--- src/rtl/counter_seek_arbiter.sv ---
// Round-robin seek controller steering a shared up/down counter to a target.
// Define SEEK_TIMEOUT_EN to abort seeks that never reach their target.
module counter_seek_arbiter #(
  parameter int W = 4
) (
  input  logic         clk,
  input  logic         reset,
  input  logic         req0,
  input  logic         req1,
  input  logic [W-1:0] tgt0,
  input  logic [W-1:0] tgt1,
  input  logic [W-1:0] cnt_val,
  output logic         cnt_en,
  output logic         cnt_up,
  output logic         gnt0,
  output logic         gnt1,
  output logic         busy,
  output logic         done,
  output logic         done_id,
  output logic         err
);

  typedef enum logic [1:0] {
    IDLE = 2'd0,
    SEEK = 2'd1,
    DONE = 2'd2
  } state_t;

  state_t state, state_nxt;

  logic [W-1:0] tgt_q;
  logic         id_q;
  logic         up_q;
  logic         first_q;
  logic         last_q;

  logic         grant;
  logic         pick;
  logic [W-1:0] tgt_pick;
  logic [W-1:0] d_up;
  logic [W-1:0] d_dn;
  logic         match;
  logic         tmo;

  always_comb begin
    grant    = (state == IDLE) && (req0 || req1);
    pick     = (req0 && req1) ? ~last_q : req1;
    tgt_pick = pick ? tgt1 : tgt0;
    d_up     = tgt_pick - cnt_val;
    d_dn     = cnt_val - tgt_pick;
    match    = (cnt_val == tgt_q);
  end

`ifdef SEEK_TIMEOUT_EN
  localparam logic [W:0] TMO_LAST = {1'b1, {W{1'b0}}};

  logic [W:0] tmo_q;

  // Index of the current SEEK cycle; the 2^W+1-th one without a match aborts.
  always_ff @(posedge clk) begin
    if (reset || state != SEEK)
      tmo_q <= '0;
    else
      tmo_q <= tmo_q + 1'b1;
  end

  assign tmo = (state == SEEK) && (tmo_q == TMO_LAST) && !match;
`else
  assign tmo = 1'b0;
`endif

  always_ff @(posedge clk) begin
    if (reset) begin
      state   <= IDLE;
      tgt_q   <= '0;
      id_q    <= 1'b0;
      up_q    <= 1'b0;
      first_q <= 1'b0;
      last_q  <= 1'b1;
    end else begin
      state   <= state_nxt;
      first_q <= grant;
      if (grant) begin
        tgt_q  <= tgt_pick;
        id_q   <= pick;
        up_q   <= (d_up <= d_dn);
        last_q <= pick;
      end
    end
  end

  always_comb begin
    state_nxt = state;
    cnt_en    = 1'b0;
    cnt_up    = 1'b0;
    gnt0      = 1'b0;
    gnt1      = 1'b0;
    busy      = 1'b0;
    done      = 1'b0;
    done_id   = 1'b0;
    err       = 1'b0;
    unique case (state)
      IDLE: begin
        if (grant)
          state_nxt = SEEK;
      end
      SEEK: begin
        busy   = 1'b1;
        cnt_up = up_q;
        cnt_en = !match && !tmo;
        err    = tmo;
        gnt0   = first_q && !id_q;
        gnt1   = first_q && id_q;
        if (match)
          state_nxt = DONE;
        else if (tmo)
          state_nxt = IDLE;
      end
      DONE: begin
        busy      = 1'b1;
        done      = 1'b1;
        done_id   = id_q;
        state_nxt = IDLE;
      end
      default: state_nxt = IDLE;
    endcase
  end

endmodule

--- config.mk ---
export PLATFORM = asap7
export DESIGN_NAME = counter_seek_arbiter
export DESIGN_NICKNAME = d
export VERILOG_FILES = /design/src/rtl/counter_seek_arbiter.sv
export SDC_FILE = /design/constraint.sdc
export NUM_CORES = 1
export LEC_CHECK = 0
export ABC_AREA = 1
export BUFFER_PORTS_ARGS = -buffer_cell BUFx2_ASAP7_75t_R
export CORE_MARGIN = 2
export CORE_UTILIZATION = 47
export CORNER = WC
export CTS_CLUSTER_DIAMETER = 20
export DETAILED_ROUTE_END_ITERATION = 10
export PLACE_DENSITY = 0.84
export RECOVER_POWER = 25
export SYNTH_ARGS = -nofsm -noshare
export SYNTH_HDL_FRONTEND = slang
export SYNTH_SLANG_ARGS = --single-unit
--- constraint.sdc ---
# times in ps, capacitances in fF
create_clock -name clk -period 309 [get_ports clk]
set_input_delay 30.9 -clock clk [delete_from_list [all_inputs] [get_ports clk]]
set_output_delay 30.9 -clock clk [all_outputs]
set_load 0.5 [all_outputs]
**Word level (Yosys, flattened, before mapping)**

Index checks and enable logic that the tools add are counted.

- Add/sub/neg operators: 2
- $lt $le $gt $ge: 1
- Equal/unequal tests: 5
- Multiplexer cells: 12
- Bitwise operators: 1
- Reductions and logical operators: 10

Operators by type and width:

| kind | number |
|---|---|
| $mux W1 | 8 |
| $sub A4 B4 Y4 | 2 |
| $eq A4 B4 Y1 | 1 |
| $le A4 B4 Y1 | 1 |
| $logic_and A1 B1 Y1 | 4 |
| $mux W2 | 2 |
| $mux W4 | 1 |
| $ne A2 B2 Y1 const B | 2 |
| $pmux W2 S2 | 1 |
| $eq A2 B1 Y1 const B | 1 |
| $eq A2 B2 Y1 const B | 1 |
| $logic_not A1 Y1 | 2 |
| $logic_not A2 Y1 | 1 |
| $reduce_and A2 Y1 | 1 |
| $reduce_or A2 Y1 | 1 |
| $logic_or A1 B1 Y1 | 1 |
| $not A1 Y1 | 1 |

- Register bits after elaboration: 10
- Input bits: 16
- Output and inout bits: 8

**Depth between registers and ports, before layout**

Gate-level depths: netlist (run 1).

- Word-level depth: 5
- Gate-level depth with buffers: 9

**Worst setup path after synthesis (run 1)**

OpenSTA, ideal clock, no wires.

- Path kind: reg-to-reg
- From: register last_q
- To: register up_q
- Arrival: 311.0 ps
- Required time: 279.0 ps
- Slack: -32.0 ps
- Cell stages (with the launch flop): 10
- Buffers on the path: 0
- Cells stage by stage: DFFHQNx1 INVx1 AOI21x1 NAND2x1 NAND2x1 NOR2x1 INVx1 OAI21x1 AOI21x1 AOI21x1

- Word-level cells in the longest chain between the ends: 5
- Elaborated cells between the ends (all ways): 6
- Those cells by class: add/sub: 2; order compare: 1; mux: 2; bitwise: 1

Ends and longest elaborated chain:

| what | line | RTL |
|---|---|---|
| from (decl) | 35 | `logic last_q;` |
| from (signal assigned) | 87 | `last_q <= pick;` |
| $not A1 Y1 (*) | 47 | `pick = (req0 && req1) ? ~last_q : req1;` |
| $mux W1 (*) | 47 |  |
| $mux W4 (*) | 48 | `tgt_pick = pick ? tgt1 : tgt0;` |
| $sub A4 B4 Y4, on equally long branches | 49, 50 |  |
| $le A4 B4 Y1 (*) | 86 | `up_q <= (d_up <= d_dn);` |
| to (signal assigned) | 86 |  |
| to (decl) | 33 | `logic up_q;` |

Mark *: on every way between the ends. The rest lies on a longest branch, timed or not.
A chain may end at the register's enable or synchronous reset.

**Final worst setup path (run 1)**

- From: register tgt_q[1]
- To: output cnt_en

- Word-level cells in the longest chain between the ends: 3

Ends and longest elaborated chain:

| what | line | RTL |
|---|---|---|
| from (decl) | 31 | `logic [W-1:0] tgt_q;` |
| from (signal assigned) | 84 | `tgt_q <= tgt_pick;` |
| $eq A4 B4 Y1 | 51 | `match = (cnt_val == tgt_q);` |
| $logic_not A1 Y1 | 110 | `cnt_en = !match && !tmo;` |
| $mux W1 | 102 | `unique case (state)` |
| to (decl) | 13 | `output logic cnt_en,` |

No other way between the ends.

==> results_dict.tcl, run 1 <==
set metrics [dict create \
    status "complete, but fails checks" \
    violations "setup timing" \
    cts_buffers 3 \
    synth_comb_area_leader "simple AND/OR/NAND/NOR gates" \
    grt_pass1_wl_um 437 \
    cp-start-kind "register" \
    fin_crit_sh_pct 114 \
    routed_wl_um 253 \
    core_area_sq_um 22.6 \
    nets 172 \
    wl_per_cell_um 1.35 \
    p_switching_uw 33.0 \
    grt_max_degree 10 \
    clk_pin_slew_ps 26 \
    multi_input_area_sq_um 7.79 \
    place_hpwl_um 219 \
    vias 967 \
    synth_compound_area_share_pct 26.2 \
    fmax_mhz 2840 \
    grt.total_usage_pct 4.22 \
    fin_util_pct 73.2 \
    placed_area_sq_um 15.2 \
    p_sw_share_pct 34.3 \
    io_buffers 22 \
    rsz0062_at_grt "yes" \
    stdcell_area_sq_um 16.5 \
    mostFrequentLayoutCells "BUFx2 (35), NAND2x1 (18), INVx1 (16)" \
    critPathCaptureType "output port" \
    seqCellArea_sq_um 2.92 \
    fin_crit_ps 352 \
    rows 17 \
    combPwrFrac_pct 44.4 \
    drive_gt1_share_pct 43.5 \
    ys_seq_area_share_pct 24.8 \
    start_util_pct 52.0 \
    diodes 0 \
    root_buffer "BUFx2" \
    dp_slack_ps -39.8 \
    die_w_um 9.00 \
    finalHoldViolations 0 \
    intPower_uw 63.1 \
    cts_tree "done" \
    avgSynthCellArea_sq_um 0.107 \
    clkPwrFrac_pct 17.8 \
    die_h_um 9.00 \
    ys_ff_latch 10 \
    syn2layout_area_growth_pct 40.7 \
    layout_commonest_cell "BUFx2" \
    drt_iter0_drc 6 \
    viasPerCell 5.14 \
    grt_overflow 0 \
    crit_arrival_ps 321 \
    worstMarginPinSlew_ps 64.2 \
    synth_area_leaders "DFFHQNx1 (25%), NAND2x1 (16%), AOI21x1 (13%)" \
    grt_pass1_vias 1030 \
    whs_ps 20.3 \
    drc 0 \
    leakage_uw 0.182 \
    setup_viol 3 \
    antenna_left 0 \
    final_max_slew_viol_count 0 \
    slew-limit-headroom_pct 79.9 \
    synthCells 110 \
    place.gp.congestion 0.499 \
    clk_path_buf_depth 2 \
    hold_class "in2reg" \
    clock_sinks 10 \
    drv_cap 0 \
    io_pins 24 \
    seq_power_share_pct 37.9 \
    die-area_sq_um 80.9 \
    p_per_area_mw_per_mm2 5830 \
    synth_xor_xnor_area_share_pct 5.47 \
    required_ps 278 \
    synthSimpleGateAreaFrac_pct 32.7 \
    clock_latency_ps 58 \
    ys_types 20 \
    nFillCells 124 \
    worst-path-max-fanout 2 \
    yosys.area_share.adder_pct 0 \
    first_pass_iters 4 \
    skew_ps 4.86 \
    synth_top_area_share_pct 24.8 \
    synth_area_sq_um 11.7 \
    ir_drop_mv 2.94 \
    ys_warn_count 1 \
    path_class "reg2out" \
    synth.net_count 126 \
    cts.htree.levels 1 \
    setup_slack_ps -42.7 \
    yosysTopAreaCell "DFFHQNx1" \
]
==> Yosys cell counts <==
| cell type | n |
|---|---|
| XOR2x2 | 2 |
| XNOR2x2 | 2 |
| INVx2 | 3 |
| OA211x2 | 2 |
| AND3x1 | 6 |
| AND2x2 | 2 |
| OR3x1 | 1 |
| DFFHQNx1 | 10 |
| INVx1 | 19 |
| OR2x2 | 1 |
| NAND3x1 | 1 |
| NAND2x1 | 21 |
| OAI21x1 | 6 |
| OA21x2 | 1 |
| TIELOx1 | 1 |
| AOI211x1 | 1 |
| AOI21x1 | 13 |
| NOR2x1 | 11 |
| BUFx2 | 3 |
| AO21x1 | 4 |
==> state kept, by name, indices dropped and copies added, names as in the netlist <==
signal   flops
first_q      1
id_q         1
last_q       1
state        2
tgt_q        4
up_q         1
==> cell families (layout without fill, tap and decap cells) <==
kind of cell | after synthesis | after routing
buffers and inverters | 25 | 69
and+or+nand+nor | 43 | 43
DFF | 10 | 10
xor gates and xnor gates | 4 | 4
other | 1 | 1
AOI/OAI and AO/OA | 27 | 27
==> routing by layer <==
layer  routed length (um)  up-vias  GRT usage [%]
M7                      0        -              0
M3                    124       38           8.94
M1                      -      429              -
M4                     22       12           1.55
M5                     20        0           2.62
M2                     86      488           7.42
M6                      0        0              0
==> power by group through the flow <==
stage | Clock (uW) | Combinational (uW) | Sequential, uW
after detailed placement | 0 | 38.4 | 37.6
final | 17.1 | 42.7 | 36.4
after floorplan | 0 | 27.3 | 37.6
after global routing | 17.9 | 45.1 | 36.6
after global placement | 0 | 37.6 | 37.5
after CTS | 16.9 | 42.3 | 36.5
==> worst max-delay path, cell delays in order, from the launching register on <==
cell,delay [ps]
DFFHQNx1,86
XOR2x2,58
NAND2x1,14
OR3x1,46
AND2x2,35
BUFx3,27
==> through the flow <==
stage / setup TNS (ps) / cells / power (uW)
floorplan: -62.1 / 110 / 64.9
global placement: -31.5 / 177 / 75.1
detailed placement: -42.8 / 177 / 76.0
CTS: -75.0 / 188 / 95.7
global route: -143 / 188 / 99.6
finish: -82.2 / 188 / 96.3
==> cell type report <==
class                           instances  area share (%)
Clock buffer                            3            1.32
Inverter                               22            6.44
Multi-Input combinational cell         74            47.1
Sequential cell                        10            17.7
Tap cell                               34            6.00
Tie cell                                1           0.265
Timing Repair Buffer                   44            21.2
==> what timing repair did <==
action	CTS	global route
endpoints found under the hold margin	2	0
cloned	0	0
setup endpoints to repair	6	8
pin swaps	9	5
hold buffers	1	0
setup buffers	7	1
resized for setup	11	6
==> path summary, 6_finish.rpt <==
path | from | end | slack, ps | cells after the start
min | reset | id_q | 20 | 3
max reg2reg | last_q | up_q | -33 | 10
min reg2reg | up_q | up_q | 101 | 2
max | tgt_q[1] | cnt_en | -43 | 5
(Power assumes the default switching activity.)
==> inputs of run 2 (changes only) <==
--- a/config.mk
+++ b/config.mk
@@ -6,7 +6,7 @@
 export NUM_CORES = 1
 export LEC_CHECK = 0
 export ABC_AREA = 1
-export BUFFER_PORTS_ARGS = -buffer_cell BUFx2_ASAP7_75t_R
+export BUFFER_PORTS_ARGS = -buffer_cell BUFx4_ASAP7_75t_R
 export CORE_MARGIN = 2
 export CORE_UTILIZATION = 47
 export CORNER = WC
==> run 2 against run 1 <==
Compared with the run above:
- the run still ends with setup timing unresolved
- wire length grew 3.6%
- clock-buffer cell count is the same
- fmax decreased by 1.1%
- final area grew 7.3%
- register-to-register slack worse by 3 ps
- clock power up 3%
- core utilization grew 5.4 points
- clock skew fell by 1.2 ps
==> results_dict.tcl, run 2 (synthesized netlist as in run 1, its figures left out) <==
set metrics [dict create \
    seqCellArea_sq_um 2.92 \
    io_buffers 22 \
    clk_pin_slew_ps 28 \
    drc 0 \
    critPathCaptureType "output port" \
    fin_crit_ps 356 \
    fin_util_pct 78.6 \
    slew-limit-headroom_pct 79.7 \
    root_buffer "BUFx2" \
    cts.htree.levels 1 \
    start_util_pct 52.0 \
    die_w_um 9.00 \
    first_pass_iters 3 \
    required_ps 278 \
    cts_tree "done" \
    syn2layout_area_growth_pct 51.1 \
    viasPerCell 5.17 \
    antenna_left 0 \
    drv_cap 0 \
    die-area_sq_um 80.9 \
    worst-path-max-fanout 2 \
    clock_sinks 10 \
    layout_commonest_cell "BUFx2" \
    hold_class "in2reg" \
    nets 177 \
    ir_drop_mv 2.69 \
    grt.total_usage_pct 4.11 \
    final_max_slew_viol_count 0 \
    whs_ps 19.6 \
    wl_per_cell_um 1.36 \
    rows 17 \
    dp_slack_ps -37.6 \
    p_per_area_mw_per_mm2 5780 \
    violations "setup timing" \
    grt_pass1_wl_um 430 \
    leakage_uw 0.212 \
    status "complete, but fails checks" \
    cp-start-kind "register" \
    grt_pass1_vias 1018 \
    io_pins 24 \
    largest_reg_flops 4 \
    worstMarginPinSlew_ps 65.1 \
    die_h_um 9.00 \
    path_class "reg2out" \
    place_hpwl_um 215 \
    drt_iter0_drc 5 \
    routed_wl_um 262 \
    drive_gt1_share_pct 45.9 \
    fin_crit_sh_pct 115 \
    grt_overflow 0 \
    clock_latency_ps 58 \
    cts_buffers 3 \
    multi_input_area_sq_um 7.90 \
    mostFrequentLayoutCells "BUFx2 (23), INVx1 (17), NAND2x1 (16), BUFx4 (16), AOI21x1 (13)" \
    crit_arrival_ps 325 \
    reg.largest.list "tgt_q x4, state x2" \
    fmax_mhz 2810 \
    nFillCells 122 \
    setup_slack_ps -46.8 \
    place.gp.congestion 0.505 \
    vias 998 \
    core_area_sq_um 22.6 \
    rsz0062_at_grt "yes" \
    finalHoldViolations 0 \
    grt_max_degree 10 \
    skew_ps 3.67 \
    diodes 0 \
    setup_viol 7 \
    clk_path_buf_depth 2 \
    top_register "tgt_q" \
]
run 2: per-layer routing:
| metal | vias to the layer above | wire [um] | track usage [%] |
|---|---|---|---|
| M1 | 439 | - | - |
| M2 | 501 | 87 | 7.43 |
| M3 | 46 | 134 | 8.94 |
| M4 | 12 | 23 | 1.60 |
| M5 | 0 | 16 | 1.88 |
| M6 | 0 | 0 | 0 |
| M7 | - | 0 | 0 |
run 2: power by group:
group	leakage, uW	internal, uW	switching [uW]
sequential	0.0286	34.5	1.94
combinational	0.180	25.2	23.0
clock	0.00283	7.77	9.80
total	0.212	67.4	34.8
run 2: area by class of cell:
class | instances | share of cell area [%]
Clock buffer | 3 | 1.23
Inverter | 22 | 5.92
Multi-Input combinational cell | 74 | 44.6
Sequential cell | 10 | 16.4
Tap cell | 34 | 5.59
Tie cell | 1 | 0.247
Timing Repair Buffer | 49 | 26.0
run 2: timing repair:
action | in CTS | in global routing
resized for setup | 16 | 8
setup buffers | 8 | 8
pin swaps | 22 | 9
setup endpoints to repair | 7 | 12
hold endpoints to repair | 1 | 0
cloned | 0 | 0
hold buffers | 1 | 0
run 2: critical path, cell delays in order, from the launching register on:
cell and delay [ps]:
DFFHQNx1 87, XOR2x2 58, NAND2x1 14, OR3x1 47, AND2x2 37, BUFx6f 26
run 2: path summary, 6_finish.rpt:
check        cells past startpoint  endpoint     start  slack, ps
max                              5    cnt_en  tgt_q[1]        -47
min                              3      id_q     reset         20
max reg2reg                     10      up_q    last_q        -37
min reg2reg                      2      up_q      up_q        100
run 2: through the flow:
step                std cells  power [uW]  instance area (sq um)  setup TNS [ps]
floorplan                 110        64.9                   11.8           -62.1
global placement          176        77.4                   15.8           -32.0
detailed placement        176        78.1                   15.8           -40.2
CTS                       187        98.9                   17.1           -90.2
global route              193         106                   17.7            -219
finish                    193         102                   17.7            -120
==> inputs of run 3 (changes only) <==
--- a/config.mk
+++ b/config.mk
@@ -7,12 +7,12 @@
 export LEC_CHECK = 0
 export ABC_AREA = 1
 export BUFFER_PORTS_ARGS = -buffer_cell BUFx4_ASAP7_75t_R
-export CORE_MARGIN = 2
-export CORE_UTILIZATION = 47
+export CORE_MARGIN = 0.5
+export CORE_UTILIZATION = 52
 export CORNER = WC
 export CTS_CLUSTER_DIAMETER = 20
 export DETAILED_ROUTE_END_ITERATION = 10
-export PLACE_DENSITY = 0.84
+export PLACE_DENSITY = 0.87
 export RECOVER_POWER = 25
 export SYNTH_ARGS = -nofsm -noshare
 export SYNTH_HDL_FRONTEND = slang
==> constraint.sdc (replaced) <==
# times in ps, capacitances in fF
create_clock -name clk -period 360 [get_ports clk]
set_input_delay 36 -clock clk [delete_from_list [all_inputs] [get_ports clk]]
set_output_delay 36 -clock clk [all_outputs]
set_load 0.5 [all_outputs]
==> run 3 against run 2 <==
Compared with the run above:
- the run still ends with setup timing unresolved
- non-clock buffer count decreased by 21
- final cell count is 11% lower
- core utilization fell by 6.9 points
- sequential share of layout area is 2.4 points higher
- register-to-register slack gained 47 ps
- worst hold slack got worse by 17 ps
- critical path depth unchanged
- critical path type unchanged
==> results_dict.tcl, run 3 (synthesized netlist as in run 1, its figures left out) <==
set metrics [dict create \
    status "complete, but fails checks" \
    violations "setup timing" \
    io_buffers 22 \
    syn2layout_area_growth_pct 31.7 \
    critPathBufInv 1 \
    die_w_um 5.75 \
    io_pins 24 \
    wl_per_cell_um 1.10 \
    multi_input_area_sq_um 7.55 \
    fin_crit_ps 364 \
    reg.largest.list "tgt_q x4, state x2" \
    seqCellArea_sq_um 2.92 \
    fmax_mhz 2750 \
    required_ps 324 \
    cts_buffers 3 \
    clock_latency_ps 58 \
    ir_drop_mv 1.97 \
    grt_overflow 0 \
    place_hpwl_um 161 \
    crit_arrival_ps 328 \
    setup_tns_ps -3.55 \
    slowest_delay_ps 88 \
    viasPerCell 5.32 \
    rsz0062_at_grt "yes" \
    drc 0 \
    cts.htree.levels 1 \
    fin_crit_sh_pct 101 \
    slew-limit-headroom_pct 62.3 \
    cts_tree "done" \
    rows 17 \
    routed_wl_um 189 \
    critPathCaptureType "output port" \
    clock_sinks 10 \
    final_max_slew_viol_count 0 \
    mostFrequentLayoutCells "NAND2x1 (21), BUFx4 (21), INVx1 (19)" \
    grt_max_degree 10 \
    drv_cap 0 \
    p_per_area_mw_per_mm2 5170 \
    cp_top_family "simple AND/OR/NAND/NOR gates" \
    drive_gt1_share_pct 31.9 \
    leakage_uw 0.172 \
    hold_buffers 0 \
    setup_viol 1 \
    root_buffer "BUFx2" \
    cp-start-kind "register" \
    top_register "tgt_q" \
    cpMaxStageDelayCell "DFFHQNx1" \
    core_area_sq_um 21.6 \
    setup_slack_ps -3.55 \
    place.gp.congestion 0.477 \
    clk_pin_slew_ps 28 \
    drt_iter0_drc 1 \
    fin_cells 172 \
    clk_path_buf_depth 2 \
    diodes 0 \
    grt.total_usage_pct 7.50 \
    path_class "reg2out" \
    worst-path-max-fanout 2 \
    hold_class "in2reg" \
    nets 156 \
    first_pass_iters 2 \
    worstMarginPinSlew_ps 121 \
    vias 915 \
    place_inst 165 \
    finalHoldViolations 0 \
    grt_pass1_wl_um 327 \
    antenna_left 0 \
    grt_pass1_vias 921 \
    start_util_pct 54.4 \
    skew_ps 3.78 \
    die_h_um 5.75 \
    nFillCells 128 \
    largest_reg_flops 4 \
    die-area_sq_um 33.1 \
    crit_chain "XOR2x2, NAND2x1, OR3x1, AND2x2, BUFx6f" \
    dp_slack_ps 6.46 \
]
[run 3: what timing repair did]
item,CTS,global route
pin swaps,3,5
endpoints found under the setup margin,1,2
setup buffers,2,2
resized for setup,2,0
[run 3: layout make-up]
cell class                 count  share of cell area [%]
tie                            1                   0.283
clock buffer                   3                    1.42
multi-input combinational     74                    48.9
tap                           34                    6.42
timing repair buffer          28                    17.6
inverter                      22                    6.51
sequential                    10                    18.9
[run 3: worst register-to-register path: stages (launching register included)]
cell and delay [ps]:
DFFHQNx1 86, INVx1 25, AOI21x1 51, NOR2x1 42, NOR2x1 28, NAND2x1 19, NAND2x1 30, OAI21x1 25
NAND2x1 22, AOI21x1 17
[run 3: path summary, 6_finish.rpt]
path              startpoint      to  slack (ps)  cells past startpoint
setup / recovery    tgt_q[0]  cnt_en          -4                      5
hold / removal         reset    id_q           2                      2
setup reg to reg      last_q    up_q          10                      9
hold reg to reg         up_q    up_q          99                      2
[run 3: metal layers]
layer / wire (um) / GRT usage (%) / vias up
M7: 0 / 0 / -
M6: 0 / 0 / 0
M5: 8 / 3.52 / 0
M4: 10 / 1.52 / 13
M3: 100 / 16.8 / 45
M2: 70 / 14.4 / 460
M1: - / - / 397
[run 3: report_power, final]
part | switching (uW) | internal, uW | total [uW]
sequential | 1.82 | 29.6 | 31.5
combinational | 16.9 | 16.5 | 33.5
clock | 8.39 | 6.67 | 15.1
[run 3: per-stage QoR]
step	total power [uW]	hold slack, ps	instance area [sq um]	util [%]
after floorplan	55.4	27.3	11.7	-
after global placement	63.8	67.2	14.9	69.1
after detailed placement	64.3	67.7	14.9	69.1
after CTS	79.3	2.48	15.3	71.0
after global routing	82.5	1.45	15.5	71.7
final	80.0	2.24	15.5	71.7
